===== config.mk =====
export PLATFORM = ihp-sg13g2
export DESIGN_NAME = ifetch_ctrl
export DESIGN_NICKNAME = d
export VERILOG_FILES = /design/src/rtl/ifetch_ctrl.sv
export SDC_FILE = /design/constraint.sdc
export NUM_CORES = 1
export LEC_CHECK = 0
export ABC_AREA = 1
export BUFFER_PORTS_ARGS = -buffer_cell sg13g2_buf_2
export CORE_UTILIZATION = 35
export CTS_CLUSTER_SIZE = 8
export DETAILED_ROUTE_END_ITERATION = 6
export SKIP_LAST_GASP = 1
export SYNTH_ARGS = -nofsm -noshare
export SYNTH_HDL_FRONTEND = slang
export SYNTH_SLANG_ARGS = --single-unit
export TNS_END_PERCENT = 10

===== constraint.sdc =====
create_clock -name clk -period 2.2 [get_ports clk]
set_input_delay 0.44 -clock clk [delete_from_list [all_inputs] [get_ports clk]]
set_output_delay 0.44 -clock clk [all_outputs]
set_load 0.01 [all_outputs]

===== src/rtl/ifetch_ctrl.sv =====
// ifetch_ctrl: sequential fetch sequencer between front-end PC, I-cache port and instruction buffer.
// Optional macro IFETCH_ADEF_CHECK_EN enables the misaligned-redirect fetch-address exception.
module ifetch_ctrl #(
    parameter logic [31:0] RESET_PC        = 32'h1c000000,
    parameter int          MAX_OUTSTANDING = 2
) (
    input  logic        clk,
    input  logic        resetn,
    input  logic        redirect_valid,
    input  logic [31:0] redirect_pc,
    output logic        ibuf_flush,
    input  logic        ibuf_input_ready,
    output logic [1:0]  ibuf_input_size,
    output logic [31:0] ibuf_pc1,
    output logic [31:0] ibuf_inst1,
    output logic [31:0] ibuf_pc2,
    output logic [31:0] ibuf_inst2,
    output logic        icache_req_valid,
    input  logic        icache_req_ready,
    output logic [31:0] icache_req_addr,
    input  logic        icache_resp_valid,
    input  logic [31:0] icache_resp_inst1,
    input  logic [31:0] icache_resp_inst2,
    output logic        fetch_adef
);
    localparam logic [1:0] MAX_CNT  = 2'(MAX_OUTSTANDING);
    localparam logic       PTR_LAST = 1'(MAX_OUTSTANDING - 1);

    logic [31:0] fetch_pc;
    logic [1:0]  outstanding;
    logic [1:0]  drop_cnt;
    logic [1:0]  resp_dec;
    logic        wr_ptr;
    logic        rd_ptr;
    logic        adef;
    logic        req_fire;
    logic        fwd;
    logic        redir_load;
    logic [31:0] redir_target;
    logic [31:0] meta_pc [2];
    logic [1:0]  meta_size [2];
    logic [31:0] head_pc;
    logic [1:0]  head_size;

`ifdef IFETCH_ADEF_CHECK_EN
    assign redir_load   = (redirect_pc[1:0] == 2'b00);
    assign redir_target = redirect_pc;

    always_ff @(posedge clk or negedge resetn) begin
        if (!resetn) begin
            adef <= 1'b0;
        end else if (redirect_valid) begin
            adef <= !redir_load;
        end
    end
`else
    assign redir_load   = 1'b1;
    assign redir_target = redirect_pc & ~32'd3;
    assign adef         = 1'b0;
`endif

    assign ibuf_flush       = redirect_valid;
    assign fetch_adef       = adef;
    assign icache_req_addr  = fetch_pc;
    // Held low while in reset so the cache sees no request before it is released.
    assign icache_req_valid = resetn && !redirect_valid && !adef && ibuf_input_ready &&
                              (outstanding < MAX_CNT);
    assign req_fire         = icache_req_valid && icache_req_ready;
    assign resp_dec         = {1'b0, icache_resp_valid};

    assign head_pc   = meta_pc[rd_ptr];
    assign head_size = meta_size[rd_ptr];
    assign fwd       = icache_resp_valid && (drop_cnt == 2'd0) && !redirect_valid;

    // The cache returns an aligned 8-byte block; an odd-word PC uses its upper word only.
    always_comb begin
        ibuf_input_size = 2'd0;
        ibuf_pc1        = 32'd0;
        ibuf_inst1      = 32'd0;
        ibuf_pc2        = 32'd0;
        ibuf_inst2      = 32'd0;
        if (fwd) begin
            ibuf_input_size = head_size;
            ibuf_pc1        = head_pc;
            if (head_size == 2'd2) begin
                ibuf_inst1 = icache_resp_inst1;
                ibuf_pc2   = head_pc + 32'd4;
                ibuf_inst2 = icache_resp_inst2;
            end else begin
                ibuf_inst1 = icache_resp_inst2;
            end
        end
    end

    always_ff @(posedge clk or negedge resetn) begin
        if (!resetn) begin
            fetch_pc <= RESET_PC;
        end else if (redirect_valid) begin
            if (redir_load) begin
                fetch_pc <= redir_target;
            end
        end else if (req_fire) begin
            fetch_pc <= fetch_pc + (fetch_pc[2] ? 32'd4 : 32'd8);
        end
    end

    // Stale entries stay in the meta FIFO; drop_cnt marks how many at the head to discard.
    always_ff @(posedge clk or negedge resetn) begin
        if (!resetn) begin
            outstanding <= 2'd0;
            drop_cnt    <= 2'd0;
        end else if (redirect_valid) begin
            outstanding <= outstanding - resp_dec;
            drop_cnt    <= outstanding - resp_dec;
        end else begin
            outstanding <= outstanding + {1'b0, req_fire} - resp_dec;
            if (icache_resp_valid && (drop_cnt != 2'd0)) begin
                drop_cnt <= drop_cnt - 2'd1;
            end
        end
    end

    always_ff @(posedge clk or negedge resetn) begin
        if (!resetn) begin
            wr_ptr <= 1'b0;
            rd_ptr <= 1'b0;
        end else begin
            if (req_fire) begin
                wr_ptr <= (wr_ptr == PTR_LAST) ? 1'b0 : ~wr_ptr;
            end
            if (icache_resp_valid) begin
                rd_ptr <= (rd_ptr == PTR_LAST) ? 1'b0 : ~rd_ptr;
            end
        end
    end

    always_ff @(posedge clk) begin
        if (req_fire) begin
            meta_pc[wr_ptr]   <= fetch_pc;
            meta_size[wr_ptr] <= fetch_pc[2] ? 2'd1 : 2'd2;
        end
    end

    resp_needs_entry: assert property (@(posedge clk) disable iff (!resetn)
        icache_resp_valid |-> (outstanding != 2'd0));

endmodule


==> results_tabular.tex, run 1 <==
\begin{tabular}{lr}
\hline
Metric & Value \\
\hline
\multicolumn{2}{l}{\textbf{STA}} \\
Number of max-fanout violations in the final report & 1 \\
Actual transition at the worst max-transition pin & $\sim$0.29 ns \\
Setup repair after global routing missed its margin & yes \\
Worst hold slack across all endpoints & 0.298 ns \\
Peak clock frequency supported by timing & approximately 370 MHz \\
Relative slew slack & 0.886 \\
Final Cycle Share & 1.23 \\
Number of failing setup endpoints in the final timing report & 16 \\
Crit path time final & 2.70 ns \\
Fin Clk Skew & 0.0173 ns \\
Final count of hold timing violations & 0 \\
Worst-case setup margin in the final layout & -0.501 ns \\
Final Slew Violations & 0 \\
\multicolumn{2}{l}{\textbf{Power}} \\
P per Cell Area & roughly 500 nW/um2 \\
Max IR drop VDD & around 7.6 mV \\
Leakage power of the design & 1000 nW \\
Power consumption & 7.52 mW \\
\multicolumn{2}{l}{\textbf{Floorplanning}} \\
Overall die area & approximately 44000 um2 \\
Die Height & 210 um \\
Core Area & 29700 um2 \\
Boundary Pins & 267 \\
Effective utilization at floorplan & 0.361 \\
Overall die width & 210 um \\
Site row count & 45 \\
Tapcell Cnt & 0 \\
\multicolumn{2}{l}{\textbf{Placement}} \\
DP Wirelength & 24200 um \\
Dpl ws & -0.302 ns \\
PortBufs & 257 \\
Routability congestion estimate from global placement & slightly above 0.6 \\
Placed Instance Area & 14100 um2 \\
\multicolumn{2}{l}{\textbf{Final layout}} \\
Net total in the final layout & between 1k and 1.5k \\
Synthesis-to-layout area growth & 39.3\% \\
Share of final-layout standard cells stronger than drive strength 1 & 0.253 \\
Post-route cell area & 15000 um2 \\
Most frequent cells in the layout & sg13g2\_buf\_2, sg13g2\_nor2\_1, sg13g2\_buf\_1, sg13g2\_inv\_1, sg13g2\_dfrbpq\_1 \\
Antenna cell count & 0 \\
Most common library cell in the layout ignoring fill and taps & sg13g2\_buf\_2 \\
\multicolumn{2}{l}{\textbf{GRT}} \\
Gr usage total & 0.0845 \\
Vias in the first global route & between 6k and 7k \\
Maximum number of pins on one net before global-route repair & 17 \\
First-pass GRT wire length & 43500 um \\
Initial antenna violation count & 0 \\
Sum of overflow across all layers after global routing & 0 \\
\multicolumn{2}{l}{\textbf{Synthesis}} \\
Warnings, synthesis & 1 \\
Total of flip-flops plus latches after synthesis & 98 \\
Syn Inst Count & slightly above 800 \\
Most instantiated flip-flop cell in the synthesis netlist & sg13g2\_dfrbpq\_1 \\
Distinct cell type count after synthesis & 29 \\
Synthesized cell area & 10700 um2 \\
Post-synthesis area per instance & 13.2 um2 \\
Share of the yosys chip area belonging to registers & 0.447 \\
\multicolumn{2}{l}{\textbf{Worst setup path}} \\
Largest delay share family, worst path & simple AND/OR/NAND/NOR gates \\
Buf/Inv on CP & 2 \\
Peak per-stage delay on the critical path & 0.23 ns \\
Kind of end point of the critical path & primary output \\
Critical Path Most Common Cell & sg13g2\_nor3\_2 \\
Startpoint-to-endpoint class of the critical path & register to primary output \\
Max Fanout on Critical Path & 8 \\
Crit path max-delay cell type & sg13g2\_dfrbpq\_2 \\
Element type at the critical path start & register \\
CP required & between 1.5 and 2 ns \\
Arrival time at the worst endpoint & 2.26 ns \\
Worst path cell trace & o21ai\_1 -> nand2\_1 -> nor3\_2 -> nand2\_2 -> nor2\_2 -> nand2b\_1 -> nor3\_2 -> nand2b\_1 -> nor2\_2 -> nand2\_2 -> nor3\_2 -> nand3\_1 -> buf\_4 -> nor3\_2 -> nand3\_1 -> a21oi\_2 -> buf\_2 \\
\multicolumn{2}{l}{\textbf{Status}} \\
Outcome & complete, but fails checks \\
Failing checks & max-fanout violations, negative setup slack \\
\multicolumn{2}{l}{\textbf{Clock network}} \\
CTS Buffer Depth & 2 \\
CTS tree & built \\
Total number of clock tree sinks & 98 \\
Clock-pin transition on the worst setup and hold timing paths & 0.03 ns \\
Clock latency on the worst-skew pair & 0.31 ns \\
Clock tree root buffer cell & sg13g2\_buf\_8 \\
CTS Buf Count & 17 \\
CTS HTree Levels & 4 \\
\multicolumn{2}{l}{\textbf{Route}} \\
Detailed-routing wirelength on Metal2 & 13300 um \\
Drt drc & 0 \\
Routed Antenna Nets & 0 \\
Metal3 Routed Length & roughly 15000 um \\
Vias per cell & 5.11 \\
Routed WL & $\sim$29000 um \\
Post-DR wirelength/cell & roughly 23 um \\
DR WL Metal4 & $\sim$360 um \\
Total number of vias & 6325 \\
First DRT Iteration DRCs & roughly 260 \\
Pre-antenna DRT Iters & 4 \\
\multicolumn{2}{l}{\textbf{Run}} \\
Max-Cap Viols & 0 \\
\multicolumn{2}{l}{\textbf{Min path}} \\
Min-Delay Path Class & register to register \\
\hline
\end{tabular}
Yosys cell counts (5+ instances only):
cell / n / share of area
sg13g2_a21oi_1: 97 / 0.082
sg13g2_nand3_1: 23 / 0.019
sg13g2_inv_1: 90 / 0.046
sg13g2_nor3_2: 6 / 0.0091
sg13g2_a22oi_1: 47 / 0.048
sg13g2_nor3_1: 9 / 0.0076
sg13g2_nand4_1: 5 / 0.0051
sg13g2_xnor2_1: 15 / 0.020
sg13g2_inv_2: 6 / 0.0041
sg13g2_o21ai_1: 59 / 0.050
sg13g2_nand2_1: 75 / 0.051
sg13g2_dfrbpq_1: 98 / 0.45
sg13g2_buf_1: 51 / 0.034
sg13g2_nor2_1: 163 / 0.11
sg13g2_nand2b_1: 42 / 0.036
sequential cells by signal, indices dropped and copies added, names as in the netlist:
register         cells
meta_size            3
drop_cnt             2
rd_ptr               1
wr_ptr               1
meta_pc             59
icache_req_addr     30
outstanding          2
final timing paths:
kind | startpoint | end | slack [ns] | depth (start not counted)
hold reg to reg | outstanding[0] | outstanding[0] | 0.30 | 1
min in group asynchronous | resetn | icache_req_addr[31] | 0.36 | 1
setup reg to reg | icache_req_addr[3] | icache_req_addr[31] | 0.07 | 12
setup / recovery | rd_ptr | ibuf_pc2[31] | -0.50 | 17
hold / removal | outstanding[0] | outstanding[0] | 0.30 | 1
max in group asynchronous | resetn | rd_ptr | 1.15 | 4
per-stage QoR:
stage          setup TNS, ns   util  instances
2_1_floorplan              0      -        878
3_3_place_gp           -1.55  0.473       1201
3_5_place_dp           -2.21  0.473       1201
4_1_cts                -5.56  0.503       1237
5_1_grt               -15.67  0.503       1238
6_report               -5.21  0.503       1238
cell families after synthesis:
| kind of cell | count (synthesis) | share of synthesized area |
|---|---|---|
| AOI/OAI and AO/OA | 205 | 0.182 |
| xor gates and xnor gates | 17 | 0.0230 |
| buffers and inverters | 156 | 0.0979 |
| DFF | 98 | 0.447 |
| muxes | 2 | 0.00338 |
| other | 2 | 0.00135 |
| and+or+nand+nor | 331 | 0.245 |
final cells by class:
class,instances,area [um2]
fillers,1823,14800
clock inverters,14,76.2
multi-input cells,555,4920
repair buffers,389,3370
inverters,96,533
clock buffers,17,749
flip-flops and latches,98,4800
tie cells,69,501
timing repair:
item | CTS | global route
cloned | 0 | 0
resized for setup | 3 | 2
pin swaps | 5 | 1
setup endpoints to repair | 24 | 74
setup buffers | 5 | 1
hold buffers | 0 | 0
routing by layer:
layer / global-route usage / up-vias / share of wire
Metal2: 0.181 / 2796 / 0.46
Metal5: 0 / - / 0
Metal1: - / 3471 / -
Metal3: 0.157 / 58 / 0.53
Metal4: 0.00210 / 0 / 0.012
power by group:
part	total [mW]	switching, mW	internal [mW]
combinational	2.30	1.34	0.964
clock	1.64	0.534	1.11
sequential	3.57	0.265	3.30
total	7.52	2.14	5.38
(Power assumes the default switching activity.)
==> inputs of run 2 (changes only) <==
- MAX_ROUTING_LAYER: default -> Metal4
- clock period: 2.2 -> 2.8 ns (I/O delays scaled with it)
==> run 2 against run 1 <==
  * Total power down 23%
  * Die area is the same
  * Largest power group unchanged
  * Critical path depth is 4 higher
  * The run still ends with max-fanout violations, negative setup slack unresolved
  * Clock-buffer cell count is the same
  * Worst setup slack better by 0.45 ns
  * Largest cell class unchanged
  * Combinational power shrank 26%
  * Non-clock buffer count is 21 lower
  * Sequential cell count is the same
  * Critical endpoint is now ibuf_pc2[14]
  * Routed wire length is 0.91% lower
==> results_tabular.tex, run 2 (synthesized netlist as in run 1, its figures left out) <==
\begin{tabular}{lr}
\hline
Metric & Value \\
\hline
\multicolumn{2}{l}{\textbf{STA}} \\
Final Cycle Share & 1.02 \\
Final count of hold timing violations & 0 (unchanged) \\
Final Slew Violations & 0 (unchanged) \\
Peak clock frequency supported by timing & 351 MHz \\
Fin Clk Skew & 0.00467 ns (-0.0127 ns) \\
Actual transition at the worst max-transition pin & 0.302 ns (+0.0149 ns) \\
Summed negative setup slack over all endpoints & -0.0931 ns (+5.12 ns) \\
Number of max-fanout violations in the final report & 1 (unchanged) \\
Number of failing setup endpoints in the final timing report & 4 (-12) \\
Worst-case setup margin in the final layout & -0.0519 ns (+0.449 ns) \\
Crit path time final & 2.85 ns \\
Setup repair after global routing missed its margin & yes \\
Relative slew slack & 0.880 (-0.00594) \\
\multicolumn{2}{l}{\textbf{Worst setup path}} \\
Number of cell instances on the worst register-to-register path & 12 (unchanged) \\
CP endpoint & ibuf\_pc2[14] \\
Critical path startpoint & rd\_ptr \\
Register-to-register setup slack & 0.60 ns (+0.53 ns) \\
CP required & 2.24 ns (+0.48 ns) \\
Worst reg2reg endpoint & icache\_req\_addr[31] \\
Max Fanout on Critical Path & 8 (unchanged) \\
Arrival time at the worst endpoint & 2.29 ns (+0.03 ns) \\
Startpoint-to-endpoint class of the critical path & register to primary output \\
Element type at the critical path start & register \\
Source of the worst register-to-register timing path & icache\_req\_addr[4] \\
Kind of end point of the critical path & primary output \\
\multicolumn{2}{l}{\textbf{Power}} \\
P per Cell Area & 393 nW/um2 (-22\%) \\
Fraction of power consumed by sequential logic & 0.483 (+0.008) \\
Leakage power of the design & 1010 nW (+1.1\%) \\
Internal Dissipation & 4.15 mW (-23\%) \\
Relative contribution of combinational cells to total power & 0.293 (-0.014) \\
Total net switching power & 1.65 mW (-23\%) \\
Proportion of total power due to net switching & 0.284 (-0.000454) \\
Power consumption & 5.80 mW (-23\%) \\
Clock share of power & 0.224 (+0.005) \\
Max IR drop VDD & 4.25 mV (-44\%) \\
\multicolumn{2}{l}{\textbf{Clock network}} \\
CTS Buffer Depth & 2 (unchanged) \\
Clock tree root buffer cell & sg13g2\_buf\_8 \\
Clock latency on the worst-skew pair & 0.30 ns (about the same) \\
CTS HTree Levels & 4 (unchanged) \\
Total number of clock tree sinks & 98 (unchanged) \\
Clock-pin transition on the worst setup and hold timing paths & 0.03 ns (about the same) \\
CTS tree & built \\
CTS Buf Count & 17 (unchanged) \\
\multicolumn{2}{l}{\textbf{GRT}} \\
Maximum number of pins on one net before global-route repair & 17 (unchanged) \\
First-pass GRT wire length & 43100 um (-0.88\%) \\
Vias in the first global route & 6567 (-2.2\%) \\
Sum of overflow across all layers after global routing & 0 (unchanged) \\
Initial antenna violation count & 0 (unchanged) \\
Gr usage total & 0.117 (+0.0327) \\
\multicolumn{2}{l}{\textbf{Final layout}} \\
Net total in the final layout & 1307 (-1.6\%) \\
Synthesis-to-layout area growth & 37.3\% \\
Most common library cell in the layout ignoring fill and taps & sg13g2\_buf\_2 \\
Antenna cell count & 0 (unchanged) \\
Most frequent cells in the layout & sg13g2\_buf\_2, sg13g2\_nor2\_1, sg13g2\_inv\_1, sg13g2\_buf\_1, sg13g2\_dfrbpq\_1 \\
Fill cells & 1807 (-0.88\%) \\
Share of final-layout standard cells stronger than drive strength 1 & 0.252 (-0.000567) \\
Number of flip-flops under the largest register name & 59 (unchanged) \\
Most flops, register & meta\_pc \\
\multicolumn{2}{l}{\textbf{Status}} \\
Failing checks & max-fanout violations, negative setup slack \\
Outcome & complete, but fails checks \\
\multicolumn{2}{l}{\textbf{Route}} \\
Vias per cell & 5.13 (+0.44\%) \\
Drt drc & 0 (unchanged) \\
Routed WL & 28500 um (-0.91\%) \\
First DRT Iteration DRCs & 267 (+1.1\%) \\
Total number of vias & 6245 (-1.3\%) \\
Routed Antenna Nets & 0 (unchanged) \\
Post-DR wirelength/cell & 23.4 um (+0.80\%) \\
Pre-antenna DRT Iters & 4 (unchanged) \\
\multicolumn{2}{l}{\textbf{Floorplanning}} \\
Tapcell Cnt & 0 (unchanged) \\
Effective utilization at floorplan & 0.361 (unchanged) \\
Overall die area & 44100 um2 (unchanged) \\
Site row count & 45 (unchanged) \\
Overall die width & 210 um (unchanged) \\
Die Height & 210 um (unchanged) \\
Core Area & 29700 um2 (unchanged) \\
Boundary Pins & 267 (unchanged) \\
\multicolumn{2}{l}{\textbf{Placement}} \\
Routability congestion estimate from global placement & 0.772 (+25\%) \\
PortBufs & 257 (unchanged) \\
DP Wirelength & 23700 um (-2.0\%) \\
\multicolumn{2}{l}{\textbf{Min path}} \\
Min-Delay Path Class & register to register \\
\multicolumn{2}{l}{\textbf{Run}} \\
Max-Cap Viols & 0 (unchanged) \\
\hline
\end{tabular}
run 2: cell types whose count changed in the layout (fill, tap and decap cells not counted), sizes merged:
cell,previous run,this run
buf,406,385
run 2: per-layer routing:
metal | wire length [um] | up-vias | track usage
Metal1 | - | 3429 | -
Metal2 | 13100 | 2722 | 0.182
Metal3 | 14900 | 94 | 0.156
Metal4 | 464 | 0 | 0.00170
Metal5 | 0 | - | -
run 2: stage by stage:
stage / hold slack (ns) / utilization / cell area [um2] / cells / worst slack, ns
after floorplan: 0.271 / - / 11200 / 878 / 0.413
after global placement: 0.280 / 0.461 / 13700 / 1164 / 0.0481
after detailed placement: 0.284 / 0.461 / 13700 / 1164 / -0.0174
after CTS: 0.292 / 0.495 / 14700 / 1216 / -0.0824
after global routing: 0.313 / 0.496 / 14700 / 1217 / -0.332
final: 0.294 / 0.496 / 14700 / 1217 / -0.0519
run 2: final cells by class:
class	instances	area, um2	share of cell area
Clock inverter	14	76.2	0.00517
Multi-Input combinational cell	555	4900	0.333
Tie cell	69	501	0.0340
Clock buffer	17	749	0.0509
Timing Repair Buffer	368	3170	0.215
Inverter	96	533	0.0362
Sequential cell	98	4800	0.326
run 2: what timing repair did:
| item | in CTS | in global routing |
|---|---|---|
| hold buffers | 0 | 0 |
| setup buffers | 21 | 2 |
| setup endpoints to repair | 12 | 12 |
| gates resized for setup | 10 | 3 |
| pin swaps | 8 | 8 |
run 2: worst min-delay path by stage:
| stage | from | endpoint | slack, ns | cells after the start |
|---|---|---|---|---|
| after floorplan | meta_pc[0][2] | meta_pc[0][2] | 0.27 | 2 |
| after global placement | outstanding[0] | outstanding[0] | 0.28 | 1 |
| after detailed placement | wr_ptr | wr_ptr | 0.28 | 1 |
| after CTS | wr_ptr | wr_ptr | 0.29 | 1 |
| after global routing | meta_pc[1][29] | meta_pc[1][29] | 0.31 | 2 |
| final | wr_ptr | wr_ptr | 0.29 | 1 |
run 2: power groups by stage:
| stage | logic (mW) | clock network [mW] | registers, mW |
|---|---|---|---|
| 4_1_cts | 1.70 | 1.32 | 2.80 |
| 5_1_grt | 1.92 | 1.37 | 2.85 |
| 2_1_floorplan | 1.09 | 0 | 2.75 |
| 3_5_place_dp | 1.68 | 0 | 2.81 |
| 6_report | 1.70 | 1.30 | 2.80 |
| 3_3_place_gp | 1.66 | 0 | 2.81 |
run 2: worst max-delay path, stage by stage, from the launching register on:
cell and delay, ns:
sg13g2_dfrbpq_2 0.22, sg13g2_o21ai_1 0.17, sg13g2_nand2_1 0.12, sg13g2_nor3_2 0.13
sg13g2_nand2_2 0.08, sg13g2_nor2_2 0.06, sg13g2_nand2b_1 0.09, sg13g2_nor3_2 0.12
sg13g2_nand2b_1 0.12, sg13g2_buf_1 0.10, sg13g2_buf_1 0.06, sg13g2_buf_1 0.06
sg13g2_buf_1 0.06, sg13g2_buf_1 0.06, sg13g2_buf_1 0.06, sg13g2_buf_1 0.06
sg13g2_buf_1 0.06, sg13g2_buf_1 0.07, sg13g2_buf_1 0.07, sg13g2_buf_1 0.07
sg13g2_a21oi_2 0.05, sg13g2_buf_2 0.10
==> inputs of run 3 (changes only) <==
- CORE_ASPECT_RATIO: default -> 0.8
==> run 3 against run 2 <==
  * The run ends with max-fanout violations unresolved
  * Fmax grew 3.4%
  * Clock-buffer cell count did not move
  * Global-route usage rose by 0.58 points
==> results_tabular.tex, run 3 (synthesized netlist as in run 1, its figures left out) <==
\begin{tabular}{lr}
\hline
Metric & Value \\
\hline
\multicolumn{2}{l}{\textbf{GRT}} \\
Maximum number of pins on one net before global-route repair & 17 (unchanged) \\
Gr usage total & 0.123 (+0.00580) \\
Sum of overflow across all layers after global routing & 0 (unchanged) \\
First-pass GRT wire length & 45100 um (+4.6\%) \\
Vias in the first global route & 6556 (-0.17\%) \\
Initial antenna violation count & 0 (unchanged) \\
\multicolumn{2}{l}{\textbf{Placement}} \\
Placed Instance Area & 13700 um2 (-0.15\%) \\
PortBufs & 257 (unchanged) \\
Routability congestion estimate from global placement & 0.767 (-0.69\%) \\
DP Wirelength & 24800 um (+4.6\%) \\
Dpl ws & 0.0400 ns (+0.0574 ns) \\
Cell count after placement & 1163 (-0.086\%) \\
\multicolumn{2}{l}{\textbf{Route}} \\
Drt drc & 0 (unchanged) \\
Vias per cell & 5.07 (-1.3\%) \\
First DRT Iteration DRCs & 255 (-4.5\%) \\
Pre-antenna DRT Iters & 4 (unchanged) \\
Routed WL & 29800 um (+4.7\%) \\
Total number of vias & 6230 (-0.24\%) \\
Routed Antenna Nets & 0 (unchanged) \\
Post-DR wirelength/cell & 24.2 um (+3.6\%) \\
\multicolumn{2}{l}{\textbf{STA}} \\
Setup repair after global routing missed its margin & yes \\
Worst-case setup margin in the final layout & 0.0407 ns (+0.0926 ns) \\
Relative slew slack & 0.864 (-0.0155) \\
Final count of hold timing violations & 0 (unchanged) \\
Crit path time final & 2.76 ns (-0.0926 ns) \\
Number of max-fanout violations in the final report & 1 (unchanged) \\
Peak clock frequency supported by timing & 362 MHz (+3.4\%) \\
Final Cycle Share & 0.985 (-0.0331) \\
Number of failing setup endpoints in the final timing report & 0 (-4) \\
Fin Clk Skew & 0.00846 ns (+0.00379 ns) \\
Summed negative setup slack over all endpoints & 0 ns (+0.0931 ns) \\
Final Slew Violations & 0 (unchanged) \\
Worst hold slack across all endpoints & 0.290 ns (-0.00450 ns) \\
Actual transition at the worst max-transition pin & 0.340 ns (+0.0387 ns) \\
\multicolumn{2}{l}{\textbf{Min path}} \\
Min-Delay Path Class & register to register \\
\multicolumn{2}{l}{\textbf{Floorplanning}} \\
Site row count & 41 (-8.9\%) \\
Effective utilization at floorplan & 0.354 (-0.00664) \\
Overall die area & 44200 um2 (+0.17\%) \\
Die Height & 192 um (-8.8\%) \\
Core Area & 30300 um2 (+1.9\%) \\
Boundary Pins & 267 (unchanged) \\
Tapcell Cnt & 0 (unchanged) \\
Overall die width & 231 um (+9.8\%) \\
\multicolumn{2}{l}{\textbf{Status}} \\
Outcome & complete, but fails checks \\
Failing checks & max-fanout violations \\
\multicolumn{2}{l}{\textbf{Clock network}} \\
Clock latency on the worst-skew pair & 0.30 ns (about the same) \\
CTS Buf Count & 17 (unchanged) \\
CTS tree & built \\
Total number of clock tree sinks & 98 (unchanged) \\
Clock tree root buffer cell & sg13g2\_buf\_8 \\
Clock-pin transition on the worst setup and hold timing paths & 0.03 ns (about the same) \\
CTS Buffer Depth & 2 (unchanged) \\
CTS HTree Levels & 4 (unchanged) \\
\multicolumn{2}{l}{\textbf{Power}} \\
Max IR drop VDD & 7.08 mV (+67\%) \\
Leakage power of the design & 1040 nW (+3.1\%) \\
P per Cell Area & 394 nW/um2 (+0.16\%) \\
Power consumption & 5.85 mW (+0.96\%) \\
\multicolumn{2}{l}{\textbf{Final layout}} \\
Net total in the final layout & 1320 (+0.99\%) \\
Synthesis-to-layout area growth & 38.4\% \\
Fill cells & 1845 (+2.1\%) \\
Multi-input gate area in the final layout & 4910 um2 (+0.26\%) \\
Most flops, register & meta\_pc \\
Post-route cell area & 14800 um2 (+0.80\%) \\
Most common library cell in the layout ignoring fill and taps & sg13g2\_buf\_2 \\
Number of flip-flops under the largest register name & 59 (unchanged) \\
Storage element area & 4800 um2 (unchanged) \\
Post-layout utilization of the core & 0.490 (-0.00522) \\
Most frequent cells in the layout & sg13g2\_buf\_2, sg13g2\_nor2\_1, sg13g2\_buf\_1, sg13g2\_inv\_1, sg13g2\_dfrbpq\_1 \\
Final std cells w/o fill & 1230 (+1.1\%) \\
Share of final-layout standard cells stronger than drive strength 1 & 0.249 (-0.00348) \\
Antenna cell count & 0 (unchanged) \\
\multicolumn{2}{l}{\textbf{Worst setup path}} \\
Source of the worst register-to-register timing path & icache\_req\_addr[5] \\
CP endpoint & ibuf\_pc2[27] \\
Arrival time at the worst endpoint & 2.20 ns (-0.09 ns) \\
Element type at the critical path start & register \\
Worst reg2reg endpoint & icache\_req\_addr[31] \\
Register-to-register setup slack & 0.41 ns (-0.19 ns) \\
Max Fanout on Critical Path & 6 (-2) \\
Critical path startpoint & rd\_ptr \\
Kind of end point of the critical path & primary output \\
CP required & 2.24 ns (about the same) \\
Startpoint-to-endpoint class of the critical path & register to primary output \\
Number of cell instances on the worst register-to-register path & 12 (unchanged) \\
\multicolumn{2}{l}{\textbf{Run}} \\
Max-Cap Viols & 0 (unchanged) \\
\hline
\end{tabular}
## run 3: cell count changes in the layout (fill, tap and decap cells not counted), sizes merged
cell  before  now
buf      385  398
## run 3: repair_timing
item	CTS	global route
resized for setup	12	6
pin swaps	9	8
setup buffers	37	6
hold buffers	0	0
cloned	0	0
endpoints found under the setup margin	10	15
## run 3: worst min path at each step
stage | startpoint | endpoint | slack, ns | depth (start not counted)
3_3_place_gp | wr_ptr | wr_ptr | 0.28 | 1
2_1_floorplan | meta_pc[0][2] | meta_pc[0][2] | 0.27 | 2
4_1_cts | wr_ptr | wr_ptr | 0.29 | 1
5_1_grt | meta_pc[1][16] | meta_pc[1][16] | 0.31 | 2
6_report | wr_ptr | wr_ptr | 0.29 | 1
3_5_place_dp | wr_ptr | wr_ptr | 0.29 | 1
## run 3: area by class of cell
type | instances | share of cell area
Inverter | 96 | 0.0360
Sequential cell | 98 | 0.323
Multi-Input combinational cell | 555 | 0.331
Clock inverter | 14 | 0.00513
Timing Repair Buffer | 381 | 0.220
Tie cell | 69 | 0.0337
Clock buffer | 17 | 0.0505
## run 3: worst max-delay path, cell delays in order, from the launching register on
cell and delay, ns:
sg13g2_dfrbpq_2 0.22, sg13g2_o21ai_1 0.14, sg13g2_nand2_1 0.10, sg13g2_nor3_2 0.13, sg13g2_nand2_2 0.08, sg13g2_nor2_2 0.06
sg13g2_nand2b_1 0.09, sg13g2_nor3_2 0.10, sg13g2_nand2b_1 0.12, sg13g2_nor2_2 0.08, sg13g2_nand2_2 0.06, sg13g2_nor3_2 0.08
sg13g2_nand3_1 0.09, sg13g2_buf_2 0.11, sg13g2_nor3_2 0.14, sg13g2_buf_1 0.11, sg13g2_inv_1 0.03, sg13g2_a21oi_1 0.06
sg13g2_buf_2 0.10
## run 3: where the power goes
part / internal, mW / switching (mW)
logic: 0.709 / 1.05
registers: 2.60 / 0.205
clock network: 0.870 / 0.425
## run 3: routing by layer
metal,wire (um),global-route usage,up-vias,part of all wire
Metal1,-,-,3453,-
Metal2,13900,0.190,2711,0.47
Metal3,15400,0.164,66,0.52
Metal4,443,0.00202,0,0.015
Metal5,0,-,-,0
